--- config.mk ---
export PLATFORM = ihp-sg13g2
export DESIGN_NAME = hamming_out_mux_flat
export DESIGN_NICKNAME = d
export VERILOG_FILES = /design/src/rtl/hamming_out_mux_if.sv /design/src/rtl/hamming_out_mux.sv /design/src/flat_wrapper.sv
export SDC_FILE = /design/constraint.sdc
export NUM_CORES = 1
export LEC_CHECK = 0
export ABC_CLOCK_PERIOD_IN_PS = 800
export BUFFER_PORTS_ARGS = -buffer_cell sg13g2_buf_4
export CORE_AREA = 24 24 87 90
export DETAILED_ROUTE_END_ITERATION = 8
export DIE_AREA = 0 0 111 114
export GPL_TIMING_DRIVEN = 0
export PLACE_DENSITY = 0.39
export SETUP_SLACK_MARGIN = 0.5
export SLEW_MARGIN = 20
export SYNTH_ARGS = -nofsm -noshare
export SYNTH_HDL_FRONTEND = slang
export SYNTH_SLANG_ARGS = --single-unit
--- constraint.sdc ---
create_clock -name clk -period 0.8 [get_ports clk]
set_input_delay 0.04 -clock clk [delete_from_list [all_inputs] [get_ports clk]]
set_output_delay 0.04 -clock clk [all_outputs]
set_load 0.02 [all_outputs]
--- src/rtl/hamming_out_mux_if.sv ---
// Bus between the Hamming (7,4) syndrome/correction logic and the registered output selector.
// With HAMMING_MUX_ERRFLAG_EN defined, the bus also carries the registered err_flag.
interface hamming_out_mux_if;
   logic [1:0] e_mux;
   logic [3:0] corregido;
   logic       s1;
   logic       s2;
   logic       s3;
   logic [7:0] p_error;
   logic [3:0] s_mux;
`ifdef HAMMING_MUX_ERRFLAG_EN
   logic       err_flag;
`endif

   // The master drives the selection sources. The slave is the selector itself.
   modport master (
      output e_mux, corregido, s1, s2, s3, p_error,
`ifdef HAMMING_MUX_ERRFLAG_EN
      input  err_flag,
`endif
      input  s_mux
   );

   modport slave (
      input  e_mux, corregido, s1, s2, s3, p_error,
`ifdef HAMMING_MUX_ERRFLAG_EN
      output err_flag,
`endif
      output s_mux
   );
endinterface

--- src/rtl/hamming_out_mux.sv ---
// Registered 4-to-1 output selector for the Hamming (7,4) decoder display bus.
// Optional macro HAMMING_MUX_ERRFLAG_EN adds a registered err_flag (s1 | s2 | s3).
module hamming_out_mux #(
   parameter logic [3:0] RST_VAL = 4'b0000
) (
   input  logic              clk,
   input  logic              rst,
   hamming_out_mux_if.slave  bus
);

   logic [3:0] next_s_mux;

   // Codes 00 and any unknown code fall back to RST_VAL. Code 10 picks the
   // data positions 7,6,5,3 of the received word, so positions 4,2,1,0 are ignored.
   always_comb begin
      next_s_mux = RST_VAL;
      case (bus.e_mux)
         2'b01:   next_s_mux = bus.corregido;
         2'b10:   next_s_mux = {bus.p_error[7], bus.p_error[6], bus.p_error[5], bus.p_error[3]};
         2'b11:   next_s_mux = {1'b0, bus.s3, bus.s2, bus.s1};
         default: next_s_mux = RST_VAL;
      endcase
   end

   always_ff @(posedge clk or posedge rst) begin
      if (rst) begin
         bus.s_mux <= RST_VAL;
      end else begin
         bus.s_mux <= next_s_mux;
      end
   end

`ifdef HAMMING_MUX_ERRFLAG_EN
   always_ff @(posedge clk or posedge rst) begin
      if (rst) begin
         bus.err_flag <= 1'b0;
      end else begin
         bus.err_flag <= bus.s1 | bus.s2 | bus.s3;
      end
   end
`endif

endmodule

--- src/flat_wrapper.sv ---
// flat-port wrapper written by rule: the top's interface ports become plain ports
module hamming_out_mux_flat 
#(
   parameter logic [3:0] RST_VAL = 4'b0000
)
  (clk, rst, bus_e_mux, bus_corregido, bus_s1, bus_s2, bus_s3, bus_p_error, bus_s_mux);
  hamming_out_mux_if bus_i ();
  input  logic clk;
  input  logic rst;
  input wire logic [$bits(bus_i.e_mux)-1:0] bus_e_mux;
  input wire logic [$bits(bus_i.corregido)-1:0] bus_corregido;
  input wire logic [$bits(bus_i.s1)-1:0] bus_s1;
  input wire logic [$bits(bus_i.s2)-1:0] bus_s2;
  input wire logic [$bits(bus_i.s3)-1:0] bus_s3;
  input wire logic [$bits(bus_i.p_error)-1:0] bus_p_error;
  output wire logic [$bits(bus_i.s_mux)-1:0] bus_s_mux;
  assign bus_i.e_mux = bus_e_mux;
  assign bus_i.corregido = bus_corregido;
  assign bus_i.s1 = bus_s1;
  assign bus_i.s2 = bus_s2;
  assign bus_i.s3 = bus_s3;
  assign bus_i.p_error = bus_p_error;
  assign bus_s_mux = bus_i.s_mux;
  hamming_out_mux #(.RST_VAL(RST_VAL)) u_core (.clk(clk), .rst(rst), .bus(bus_i));
endmodule
--- ihp-sg13g2_excerpts/config.mk ---
# From ihp-sg13g2/config.mk (excerpt)
# The design's config.mk overrides what is set with ?=.
export DONT_USE_CELLS += \
sg13g2_lgcp_1 \
sg13g2_sighold \
sg13g2_slgcp_1 \
sg13g2_dfrbp_2
export IO_PLACER_V ?= Metal2
export IO_PLACER_H ?= Metal3
export CORE_MARGIN ?= 17.5
export PLACE_DENSITY ?= 0.65
export MIN_ROUTING_LAYER    ?= Metal2
export MAX_ROUTING_LAYER    ?= Metal5
--- ihp-sg13g2_excerpts/tech.lef ---
# From ihp-sg13g2/lef/sg13g2_tech.lef (excerpt)
LAYER Metal1
  TYPE ROUTING ;
  DIRECTION HORIZONTAL ;
  PITCH 0.42 ;
  WIDTH 0.16 ;
END Metal1
LAYER Metal2
  TYPE ROUTING ;
  DIRECTION VERTICAL ;
  PITCH 0.48 ;
  WIDTH 0.20 ;
END Metal2
LAYER Metal3
  TYPE ROUTING ;
  DIRECTION HORIZONTAL ;
  PITCH 0.42 ;
  WIDTH 0.20 ;
END Metal3
LAYER Metal4
  TYPE ROUTING ;
  DIRECTION VERTICAL ;
  PITCH 0.48 ;
  WIDTH 0.20 ;
END Metal4
LAYER Metal5
  TYPE ROUTING ;
  DIRECTION HORIZONTAL ;
  PITCH 0.42 ;
  WIDTH 0.20 ;
END Metal5
# From ihp-sg13g2/lef/sg13g2_stdcell.lef (excerpt)
SITE CoreSite
  CLASS CORE ;
  SIZE 0.48 BY 3.78 ;
END CoreSite
--- ihp-sg13g2_excerpts/setRC.tcl ---
# From ihp-sg13g2/setRC.tcl (excerpt)
# kohm/um and pF/um, for estimates until the routed wires are extracted.
set_layer_rc -layer Metal2 -resistance 2.53519E-03 -capacitance 1.69121E-04
set_layer_rc -layer Metal3 -resistance 1.54329E-03 -capacitance 1.82832E-04
set_layer_rc -layer Metal4 -resistance 6.31424E-04 -capacitance 1.66454E-04
set_layer_rc -layer Metal5 -resistance 6.84051E-04 -capacitance 8.57431E-05
set_wire_rc -signal -resistance 2.07259E-03 -capacitance 1.73072E-04
set_wire_rc -clock -resistance 2.48603E-03 -capacitance 1.44812E-04
--- ihp-sg13g2_excerpts/cells.lib ---
/* An excerpt, not the whole library; the values are those that the flow read. Cells: for some kinds
   of gate, the type with the most instances after synthesis (run 1). Some cells of the worst setup
   path after layout (run 1) are included. Delay tables are given for some arcs of that path, cut to
   the rows and columns near its slews and loads. Everything else is left out. */
/* ihp-sg13g2/lib/sg13g2_stdcell_typ_1p20V_25C.lib */
library (sg13g2_stdcell_typ_1p20V_25C) {
  delay_model : table_lookup;
  capacitive_load_unit (1,pf);
  leakage_power_unit : "1pW";
  time_unit : "1ns";
  voltage_unit : "1V";
  input_threshold_pct_fall : 50;
  input_threshold_pct_rise : 50;
  nom_temperature : 25;
  nom_voltage : 1.2;
  output_threshold_pct_fall : 50;
  output_threshold_pct_rise : 50;
  slew_lower_threshold_pct_fall : 20;
  slew_lower_threshold_pct_rise : 20;
  slew_upper_threshold_pct_fall : 80;
  slew_upper_threshold_pct_rise : 80;
  operating_conditions (sg13g2_stdcell_typ_1p20V_25C) {
    process : 1;
    temperature : 25;
    voltage : 1.2;
  }
  lu_table_template (TIMING_DELAY_7x7ds1) {
    variable_1 : input_net_transition;
    variable_2 : total_output_net_capacitance;
  }
  cell (sg13g2_and2_1) {
    area : 9.072;
    cell_leakage_power : 137.61;
    pin (X) {
      direction : "output";
      function : "(A*B)";
    }
    pin (A) {
      direction : "input";
      capacitance : 0.00254256;
    }
    pin (B) {
      direction : "input";
      capacitance : 0.00253612;
    }
  }
  cell (sg13g2_buf_8) {
    area : 23.5872;
    pin (X) {
      direction : "output";
      function : "A";
      timing () {
        related_pin : "A";
        timing_sense : positive_unate;
        timing_type : combinational;
        cell_rise (TIMING_DELAY_7x7ds1) {
          index_1 ("0.0186, 0.0966, 0.174");
          index_2 ("0.001, 0.1872");
          values ( \
            "0.0558704, 0.128711", \
            "0.0936785, 0.167695", \
            "0.118276, 0.194256" \
          );
        }
      }
    }
    pin (A) {
      direction : "input";
      capacitance : 0.00856578;
    }
  }
  cell (sg13g2_dfrbpq_1) {
    area : 48.9888;
    cell_leakage_power : 510.516;
    pin (Q) {
      direction : "output";
      function : "IQ";
      timing () {
        related_pin : "CLK";
        timing_sense : non_unate;
        timing_type : rising_edge;
        cell_rise (TIMING_DELAY_7x7ds1) {
          index_1 ("0.0186, 0.0966");
          index_2 ("0.001, 0.0234");
          values ( \
            "0.156312, 0.221556", \
            "0.193883, 0.259702" \
          );
        }
      }
    }
    pin (CLK) {
      direction : "input";
      capacitance : 0.00276968;
    }
    pin (D) {
      direction : "input";
      capacitance : 0.00141962;
    }
    pin (RESET_B) {
      direction : "input";
      capacitance : 0.00508666;
    }
    ff (IQ,IQN) {
      clear : "RESET_B'";
      clocked_on : "CLK";
      next_state : "D";
    }
  }
  cell (sg13g2_mux2_1) {
    area : 18.144;
    cell_leakage_power : 246.339;
    pin (X) {
      direction : "output";
      function : "(!S*A0)+(S*A1)";
    }
    pin (A0) {
      direction : "input";
      capacitance : 0.00278055;
    }
    pin (A1) {
      direction : "input";
      capacitance : 0.00288461;
    }
    pin (S) {
      direction : "input";
      capacitance : 0.00505031;
    }
  }
}
# After elaboration in Yosys (flattened, before gate mapping)
# Cells that the tools add are included.
[totals] input_bits=19 word_cells=5 output_inout_bits=4 register_bits=4
[op_classes] mux=1 n_eq_ne=3
[op_table] operator="$pmux W4 S3" count=1
[op_table] operator="$eq A2 B2 Y1 const B" count=2
[op_table] operator="$eq A2 B1 Y1 const B" count=1

# Longest topological paths before layout
# Gate-level depths: netlist (run 1).
[depth] ltp_word=2 depth_mapped=3 ltp_nobuf=2

# Worst setup path before layout (run 1)
# No wires, ideal clock.
[synth_path] path_kind="input-to-reg" startpoint="input port bus_e_mux[1]" endpoint="register, netlist name u_core.bus.s_mux[0]" required_ps=678 setup_ps=122 setup_slack_ps=329 n_path_buf=1 t_arrival_ps=350 cell_stages=3 cell_sequence="buf_8 mux2_1 mux2_1"
[synth_between] elab_chain_cells=2 word_cells_on_any_way=4 classes_between="eq/ne (3); mux (1)"
[synth_rtl] item="start, declared" line_no="flat_wrapper.sv:10" rtl="input wire logic [$bits(bus_i.e_mux)-1:0] bus_e_mux;"
[synth_rtl] item="$eq A2 B2 Y1 / $eq A2 B1 Y1 (equally long branches)" line_no="hamming_out_mux.sv:17" rtl="case (bus.e_mux)"
[synth_rtl] item="$pmux W4 S3 (*)" line_no="hamming_out_mux.sv:17"
[synth_rtl] item="via u_core.next_s_mux[0]" line_no="hamming_out_mux.sv:11" rtl="logic [3:0] next_s_mux;"
# The timed path passes the listed nets; every way through them passes the cells marked *.

# Worst setup path after layout (run 1)
[layout_path] startpoint="register, netlist name u_core.bus.s_mux[3]" endpoint="output port bus_s_mux[3]"
[layout_rtl] item="end, declared" line_no="flat_wrapper.sv:16" rtl="output wire logic [$bits(bus_i.s_mux)-1:0] bus_s_mux;"
# No word-level cell between the ends.

# The excerpt's cells in the synthesized netlist (run 1)
[synth_cells_by_type] lib_cell="mux2_1" count=6 area_um2=108.9
[synth_cells_by_type] lib_cell="dfrbpq_1" count=4 area_um2=196.0
[synth_cells_by_type] lib_cell="and2_1" count=3 area_um2=27.2
[synth_cells_by_type] lib_cell="buf_8" count=1 area_um2=23.6
[synth_cells_by_type] lib_cell="other types (4)" count=4 area_um2=34.5
[synth_cells_by_type] lib_cell="all cells" count=18 area_um2=390.1

# Worst setup path after layout (run 1), arc by arc
# Extracted parasitics: loads include the wires, and delays are computed at the effective capacitance, not at the whole load.
[layout_launch] path_kind="reg-to-output" launch_clk_at_ns=0.1351
[layout_path_arcs] lib_cell="dfrbpq_1" arc="CLK->Q" edges="rise->rise" wire_delay_in_ns=0.0000 in_slew_ns=0.0292 load_cap_pF=0.0098 cell_delay_ns=0.1869
[layout_path_arcs] lib_cell="buf_8" arc="A->X" edges="rise->rise" wire_delay_in_ns=0.0001 in_slew_ns=0.0491 load_cap_pF=0.0251 cell_delay_ns=0.0800
[layout_capture] t_arrival_ns=0.4026 required_ns=0.7600 setup_slack_ns=0.3574

==> out/results.tsv, run 1 <==
stage	metric	value	unit
floorplanning	die_w	111	um
routing	wl_metal2	304	um
logic_synthesis	syn_inst	18	
finish	layout.nets	60	
setup_path	criticalPathCategory	register to output pin	
placement	pre_cts_ws	302	ps
setup_path	critPathLaunchType	register	
sta	setup_viol	0	
floorplanning	core	3800	um^2
logic_synthesis	syn_area_per_cell	21.7	um^2
logic_synthesis	synth_top_area_share	50.2	%
logic_synthesis	synth_top_cell_by_area	dfrbpq_1	
logic_synthesis	synth_seq_cells	4	
global_routing	grt_pass1_vias	267	
clocking	cts_tree	done	
clocking	htreeDepth	1	
job	cap_violations	0	
sta	finalCritPeriodShare	55.3	%
global_routing	grt-ovfl-total	0	
placement	placed_cells	35	
logic_synthesis	yosysSeqAreaShare	50.2	%
finish	diodes	0	
hold_path	hold_class	input port to register	
clocking	holdBufCountCts	0	
floorplanning	fp-row-count	16	
setup_path	cp_cell_sequence	buf_8	
clocking	clockBufferDepth	2	
setup_path	critPathBufInv	1	
floorplanning	ios	23	
routing	wl_metal4	1	um
routing	antenna_left	0	
sta	fin_tns_setup	0	ps
placement	gp_congestion	0.540	
sta	relSlewSlack	95.6	%
routing	drc	0	
sta	finalWorstSetupSlack	357	ps
logic_synthesis	synthFlopType	dfrbpq_1	
finish	utilization	19.7	%
finish	stdcell_count	39	
global_routing	grt_usage	1.53	%
placement	numPortBuffers	17	
global_routing	antenna_found_initial	0	
setup_path	crit_arrival	400	ps
clocking	cts_root_buffer	buf_2	
logic_synthesis	synth_cell_type_count	8	
routing	dr_total_vias	206	
sta	rsz0062_at_grt	true	
logic_synthesis	synth_area_leaders	dfrbpq_1 (50%), mux2_1 (28%), and2_1 (7.0%)	
routing	wl_metal3	903	um
pwr	leakagePower	0.197	uW
routing	via_per_inst	5.28	
finish	regMostFlops	u_core.bus.s_mux	
routing	wl	1210	um
sta	drv_slew	0	
finish	top_regs	u_core.bus.s_mux x4	
finish	final_layout_size_suffix_gt1_share	61.5	%
finish	syn2layout_area_growth	92.1	%
global_routing	grt_max_degree	8	
logic_synthesis	synth_most_common_cell	mux2_1	
sta	fmax	2260	MHz
routing	top_layer	Metal4	
routing	dr.pass1.iters	2	
setup_path	critPathTopFamily	flip-flops	
floorplanning	num_tap_cells	0	
sta	fin_crit	443	ps
run_status	status	finished, final reports clean	
logic_synthesis	syn-cell-area	390	um^2
routing	drt_iter0_markers	8	
setup_path	endpoint_kind	output pin	
clocking	cts_buffers	3	
logic_synthesis	yosysWarnings	1	
pwr	power_density	728	nW/um^2
floorplanning	die_y	114	um
finish	largest_reg_flops	4	
global_routing	grt_pass1_wl	1840	um
sta	final-hold-violation-count	0	
pwr	vdd_drop_max	0.00173	V
logic_synthesis	synthTopCellsByCount	mux2_1 (6), dfrbpq_1 (4), and2_1 (3)	
clocking	cts.clk_slew.worst_paths	30	ps
setup_path	critical-path-slowest-cell	dfrbpq_1	
sta	fanout_violations	0	
routing	avgRoutedWirePerCell	31.0	um
logic_synthesis	syn_nets	37	
setup_path	required	760	ps
setup_path	critPathMaxFanout	1	
floorplanning	initial_core_util	10.3	%
floorplanning	dieArea	12700	um^2
clocking	cts_sinks	4	
setup_path	max_stage_delay	190	ps
sta	max_slew.worst_pin.slew	110	ps
==> power by group <==
part | total [uW] | switching [uW] | internal, uW
combinational | 127 | 33.6 | 93.1
clock | 123 | 49.3 | 73.0
sequential | 296 | 6.00 | 290
total | 545 | 88.9 | 456
==> worst paths after layout <==
check | start | end | slack (ps) | depth (start not counted)
max in group asynchronous | rst | u_core.bus.s_mux[2]$_DFF_PP0_ | 600 | 2
hold / removal | bus_corregido[3] | u_core.bus.s_mux[3]$_DFF_PP0_ | 80 | 3
min in group asynchronous | rst | u_core.bus.s_mux[1]$_DFF_PP0_ | 180 | 2
setup / recovery | u_core.bus.s_mux[3]$_DFF_PP0_ | bus_s_mux[3] | 360 | 1
==> final cells by class <==
cell class,instances,area (um^2)
Clock buffer,3,27.2
Multi-Input combinational cell,12,165
Buffer,1,45.4
Sequential cell,4,200
Inverter,1,5.44
Fill cell,282,3050
Timing Repair Buffer,18,307
==> layer usage <==
metal / vias up / track usage, %
Metal5: - / 0
Metal4: 0 / 0
Metal1: 106 / -
Metal3: 2 / 3.64
Metal2: 98 / 2.24
==> per-stage QoR <==
stage,hold slack [ps],power (uW),instance area (um^2)
finish,75.5,545,749
global route,89.7,571,749
CTS,83.1,543,729
detailed placement,226,401,659
global placement,214,400,659
floorplan,121,338,412
==> cell families (layout without fill, tap and decap cells) <==
group	after synthesis	count (layout)	share of synthesized area [%]
compound gates	1	1	2.33
buf+inv	2	23	7.44
flops	4	4	50.2
mux	6	6	27.9
simple gates	5	5	12.1
==> layout by cell type, fill, tap and decap left out <==
master,instances
mux2_1,6
buf_4,13
o21ai_1,1
nand3b_1,1
dfrbpq_1,2
buf_8,5
dfrbpq_2,2
buf_16,1
and2_1,3
inv_1,1
buf_2,3
nand2_1,1
==> repair_timing <==
item | CTS | global route
endpoints found under the setup margin | 7 | 8
pin swaps | 0 | 0
hold endpoints to repair | 0 | 0
gates cloned | 0 | 0
gates resized for setup | 4 | 4
setup buffers | 1 | 0
Note: power is estimated with default switching activity, not from simulation.
==> inputs of run 2 (changes only) <==
PLACE_DENSITY = 0.38   (was 0.39)
==> run 2 against run 1 <==
Routed wire length is 5.7% lower. Clock power about the same. Worst hold slack improved by 3.3 ps. Power rose by 0.28%. Die area unchanged. Sequential share of layout area down 1.2 points. Sequential power barely moved. First-iteration DRC count grew 38%. Via count shrank 8.7%. Cell count increased by 2.6%. Utilization up 0.72 points. Global-route usage fell by 0.12 points. Critical path type unchanged. Critical endpoint is now bus_s_mux[0].
==> out/results.tsv, run 2 (synthesis results as in run 1) <==
stage	metric	value	unit
routing	drc	0	
sta	rsz0062_at_grt	true	
floorplanning	core	3800	um^2
setup_path	max_stage_delay	190	ps
finish	layout_commonest_cell	buf_4	
hold_path	holdCritStartpoint	bus_corregido[3]	
finish	layout.nets	61	
routing	dr.pass1.iters	2	
floorplanning	initial_core_util	10.3	%
job	cap_violations	0	
setup_path	critical-path-slowest-cell	dfrbpq_1	
sta	fin_crit	441	ps
pwr	power_density	704	nW/um^2
global_routing	grt-ovfl-total	0	
sta	fin_hold_ws	78.7	ps
floorplanning	num_tap_cells	0	
global_routing	grt_pass1_wl	1650	um
clocking	cts_buffers	3	
setup_path	critPathLaunchType	register	
routing	wl_metal3	843	um
sta	fanout_violations	0	
placement	gp_congestion	0.540	
placement	numPortBuffers	17	
routing	wl_metal2	297	um
routing	antenna_left	0	
global_routing	grt_max_degree	8	
finish	final_cell_mix	buf_4 (13), mux2_1 (6), buf_8 (4)	
routing	wl_metal4	0	um
finish	largest_reg_flops	4	
finish	fill_cells	274	
finish	final_area	777	um^2
placement	pre_cts_ws	303	ps
clocking	cts_sinks	4	
routing	avgRoutedWirePerCell	28.5	um
finish	regMostFlops	u_core.bus.s_mux	
finish	diodes	0	
setup_path	critPathMaxFanout	1	
setup_path	criticalPathCategory	register to output pin	
clocking	clockBufferDepth	2	
sta	final-hold-violation-count	0	
floorplanning	dieArea	12700	um^2
global_routing	grt_pass1_vias	233	
clocking	cts_tree	done	
routing	dr_total_vias	188	
sta	relSlewSlack	95.9	%
floorplanning	die_w	111	um
pwr	leakagePower	0.197	uW
sta	finalCritPeriodShare	55.1	%
sta	max_slew.worst_pin.slew	103	ps
finish	top_regs	u_core.bus.s_mux x4	
hold_path	min_to	u_core.bus.s_mux[3]$_DFF_PP0_	
clocking	htreeDepth	1	
floorplanning	fp-row-count	16	
finish	syn2layout_area_growth	99.1	%
sta	fin_tns_setup	0	ps
hold_path	min_delay_path_depth	3	
setup_path	required	760	ps
sta	fmax	2270	MHz
finish	utilization	20.4	%
floorplanning	die_y	114	um
hold_path	hold_class	input port to register	
routing	via_per_inst	4.70	
setup_path	crit_arrival	400	ps
sta	drv_slew	0	
setup_path	endpoint_kind	output pin	
clocking	cts.clk_slew.worst_paths	30	ps
setup_path	cp_cell_sequence	buf_8	
sta	setup_viol	0	
routing	wl	1140	um
global_routing	grt_usage	1.41	%
setup_path	critPathBufInv	1	
placement	place_area	659	um^2
finish	final_layout_size_suffix_gt1_share	57.5	%
routing	drt_iter0_markers	11	
floorplanning	ios	23	
setup_path	critPathTopFamily	flip-flops	
routing	top_layer	Metal3	
global_routing	antenna_found_initial	0	
run_status	status	finished, final reports clean	
sta	finalWorstSetupSlack	359	ps
clocking	cts_root_buffer	buf_2	
pwr	vdd_drop_max	0.000636	V
## run 2: what timing repair did
item,in CTS,in global routing
setup buffers,1,1
hold buffers,0,0
gates cloned,0,0
pin swaps,0,0
gates resized for setup,4,4
endpoints found under the setup margin,7,8
## run 2: power by group
part           switching, uW  total (uW)  internal, uW
logic                   33.9         132          98.2
clock network           47.3         120          73.0
registers               5.51         294           289
total                   86.7         547           460
## run 2: worst max-delay path by stage
stage / to / depth (start not counted) / start
2_1_floorplan: u_core.bus.s_mux[0]$_DFF_PP0_ / 3 / bus_e_mux[1]
3_3_place_gp: u_core.bus.s_mux[2]$_DFF_PP0_ / 3 / bus_e_mux[1]
3_5_place_dp: u_core.bus.s_mux[1]$_DFF_PP0_ / 3 / bus_e_mux[1]
4_1_cts: bus_s_mux[3] / 1 / u_core.bus.s_mux[3]$_DFF_PP0_
5_1_grt: bus_s_mux[0] / 1 / u_core.bus.s_mux[0]$_DFF_PP0_
6_report: bus_s_mux[0] / 1 / u_core.bus.s_mux[0]$_DFF_PP0_
## run 2: tightest hold or removal path, cell delays in order
cell and delay [ps]:
buf_4 60, nand3b_1 40, o21ai_1 40
## run 2: metal layers
metal,GRT usage [%],up-vias
Metal1,-,108
Metal2,2.08,80
Metal3,3.35,0
Metal4,0,0
Metal5,0,-
## run 2: through the flow
step / std cells / power, uW
after detailed placement: 35 / 400
after CTS: 39 / 542
final: 40 / 547
after global routing: 40 / 575
after global placement: 35 / 400
after floorplan: 18 / 338
## run 2: area by class of cell
| class | count | area (um^2) | area share (%) |
|---|---|---|---|
| buffer | 1 | 45.4 | 5.84 |
| clock buffer | 3 | 27.2 | 3.50 |
| inverter | 1 | 5.44 | 0.701 |
| multi-input combinational | 12 | 165 | 21.3 |
| sequential | 4 | 198 | 25.5 |
| timing repair buffer | 19 | 336 | 43.2 |
==> inputs of run 3 (changes only) <==
ABC_AREA = 1   (was default)
PLACE_DENSITY = 0.37   (was 0.38)
==> run 3 against run 2 <==
Global-route usage rose by 0.099 points. Combinational power decreased by 17%. Worst hold slack worse by 2.1 ps. Via count grew 13%. Routed wire length up 2.9%. First-iteration DRC count increased by 64%. Fmax up 0.25%. Power decreased by 3.7%. Non-clock buffer count decreased by 2. Sequential power about the same. Largest cell class unchanged. Cell count grew 7.5%.
==> out/results.tsv, run 3 <==
stage	metric	value	unit
setup_path	crit_arrival	400	ps
clocking	clockBufferDepth	2	
logic_synthesis	synth_seq_cells	4	
routing	drt_iter0_markers	18	
finish	syn2layout_area_growth	101	%
setup_path	required	760	ps
logic_synthesis	synth_most_common_cell	nand3_1	
placement	placed_cells	40	
logic_synthesis	synth_cell_type_count	5	
finish	fill_cells	288	
clocking	cts_tree	done	
routing	antenna_left	0	
pwr	vdd_drop_max	0.000876	V
sta	rsz0062_at_grt	true	
sta	fin_tns_setup	0	ps
logic_synthesis	syn_area_per_cell	15.9	um^2
placement	gp_congestion	0.514	
setup_path	criticalPathCategory	register to output pin	
clocking	htreeDepth	1	
finish	diodes	0	
global_routing	antenna_found_initial	0	
routing	via_per_inst	4.95	
sta	relSlewSlack	96.0	%
setup_path	critPathLaunchType	register	
floorplanning	die_w	111	um
floorplanning	ios	23	
logic_synthesis	synth_top_cell_by_area	dfrbpq_1	
pwr	p_total	527	uW
global_routing	grt_max_degree	9	
finish	layout_commonest_cell	nand3_1	
sta	max_slew.worst_pin.slew	101	ps
pwr	leakagePower	0.198	uW
placement	numPortBuffers	18	
clocking	cts.clk_slew.worst_paths	30	ps
pwr	pwr-share-seq	56.2	%
logic_synthesis	synthFlopType	dfrbpq_1	
floorplanning	initial_core_util	9.21	%
routing	dr_total_vias	213	
sta	final-hold-violation-count	0	
run_status	status	finished, final reports clean	
finish	stdcell_count	43	
floorplanning	fp-row-count	16	
finish	top_regs	u_core.bus.s_mux x4	
sta	drv_slew	0	
sta	finalCritPeriodShare	54.9	%
logic_synthesis	syn_inst	22	
sta	setup_viol	0	
routing	avgRoutedWirePerCell	27.3	um
setup_path	endpoint_kind	output pin	
floorplanning	die_y	114	um
logic_synthesis	synth_top_area_share	56.0	%
global_routing	grt_usage	1.51	%
floorplanning	core	3800	um^2
clocking	cts_sinks	4	
logic_synthesis	syn-cell-area	350	um^2
job	cap_violations	0	
logic_synthesis	yosysSeqAreaShare	56.0	%
setup_path	critPathMaxFanout	1	
global_routing	grt-ovfl-total	0	
setup_path	critPathTopFamily	flip-flops	
pwr	p_int	438	uW
logic_synthesis	synth_area_leaders	dfrbpq_1 (56%), nand3_1 (36%), inv_2 (4.1%)	
setup_path	max_stage_delay	190	ps
finish	regMostFlops	u_core.bus.s_mux	
clocking	postCtsSetupRepairBufs	0	
clocking	holdBufCountCts	0	
setup_path	critPathBufInv	1	
setup_path	critical-path-slowest-cell	dfrbpq_1	
sta	fin_crit	440	ps
routing	drc	0	
sta	fmax	2270	MHz
sta	fin_hold_ws	76.6	ps
global_routing	grt_pass1_wl	1780	um
finish	layout.nets	64	
hold_path	hold_class	input port to register	
clocking	cts_buffers	3	
sta	fanout_violations	0	
logic_synthesis	syn_nets	41	
finish	final_cell_mix	nand3_1 (14), buf_4 (12), buf_8 (6)	
finish	final_layout_size_suffix_gt1_share	58.1	%
floorplanning	num_tap_cells	0	
routing	wl	1170	um
pwr	switchingPower	88.6	uW
logic_synthesis	synthTopCellsByCount	nand3_1 (14), dfrbpq_1 (4), inv_2 (2)	
pwr	power_density	748	nW/um^2
routing	dr.pass1.iters	3	
floorplanning	dieArea	12700	um^2
clocking	cts_root_buffer	buf_2	
global_routing	grt_pass1_vias	262	
setup_path	cp_cell_sequence	buf_8	
pwr	pwr-share-comb	21.0	%
finish	largest_reg_flops	4	
pwr	power.clock.fraction	22.8	%
logic_synthesis	yosysWarnings	1	
pwr	switching_share	16.8	%
## run 3: changes by cell type in the layout (fill, tap and decap cells not counted), moves of 2 or more
cell / change
and2_1: -3
buf_16: -2
buf_8: +2
inv_4: +2
mux2_1: -6
nand3_1: +14
## run 3: timing repair
action                                  CTS  global route
endpoints found under the setup margin    6             7
resized for setup                         5             5
pin swaps                                 2             1
hold endpoints to repair                  0             0
## run 3: power groups by stage
stage	combinational, uW	sequential (uW)	clock, uW
floorplan	14.6	302	0
global placement	91.2	293	0
detailed placement	91.5	293	0
CTS	107	293	123
global route	119	297	139
finish	110	296	120
## run 3: metrics by stage
stage / setup WS [ps] / cell area (um^2) / util (%)
2_1_floorplan: 512 / 350 / -
6_report: 360 / 704 / 18.5
3_5_place_dp: 351 / 611 / 16.1
3_3_place_gp: 360 / 611 / 16.1
4_1_cts: 352 / 679 / 17.8
5_1_grt: 333 / 704 / 18.5
## run 3: metal layers
layer	GRT usage (%)	up-vias	wire [um]
Metal1	-	124	-
Metal2	2.89	89	421
Metal3	3.10	0	752
Metal4	0	0	0
Metal5	0	-	0
## run 3: area by class of cell
cell class	count	area [um^2]	area share, %
clock buffer	3	27.2	3.87
inverter	3	27.2	3.87
multi-input combinational	15	134	19.1
sequential	4	200	28.4
timing repair buffer	18	316	44.8
## run 3: worst paths after layout
check / cells past startpoint / startpoint / to / slack [ps]
min in group asynchronous: 2 / rst / u_core.bus.s_mux[0]$_DFF_PP0_ / 170
min: 3 / bus_p_error[7] / u_core.bus.s_mux[3]$_DFF_PP0_ / 80
max in group asynchronous: 2 / rst / u_core.bus.s_mux[2]$_DFF_PP0_ / 610
max: 1 / u_core.bus.s_mux[3]$_DFF_PP0_ / bus_s_mux[3] / 360
## run 3: cell families (layout without fill, tap and decap cells)
kind of cell | after synthesis | after routing | share of synthesized area [%]
buffers and inverters | 3 | 24 | 5.70
DFF | 4 | 4 | 56.0
and+or+nand+nor | 15 | 15 | 38.3
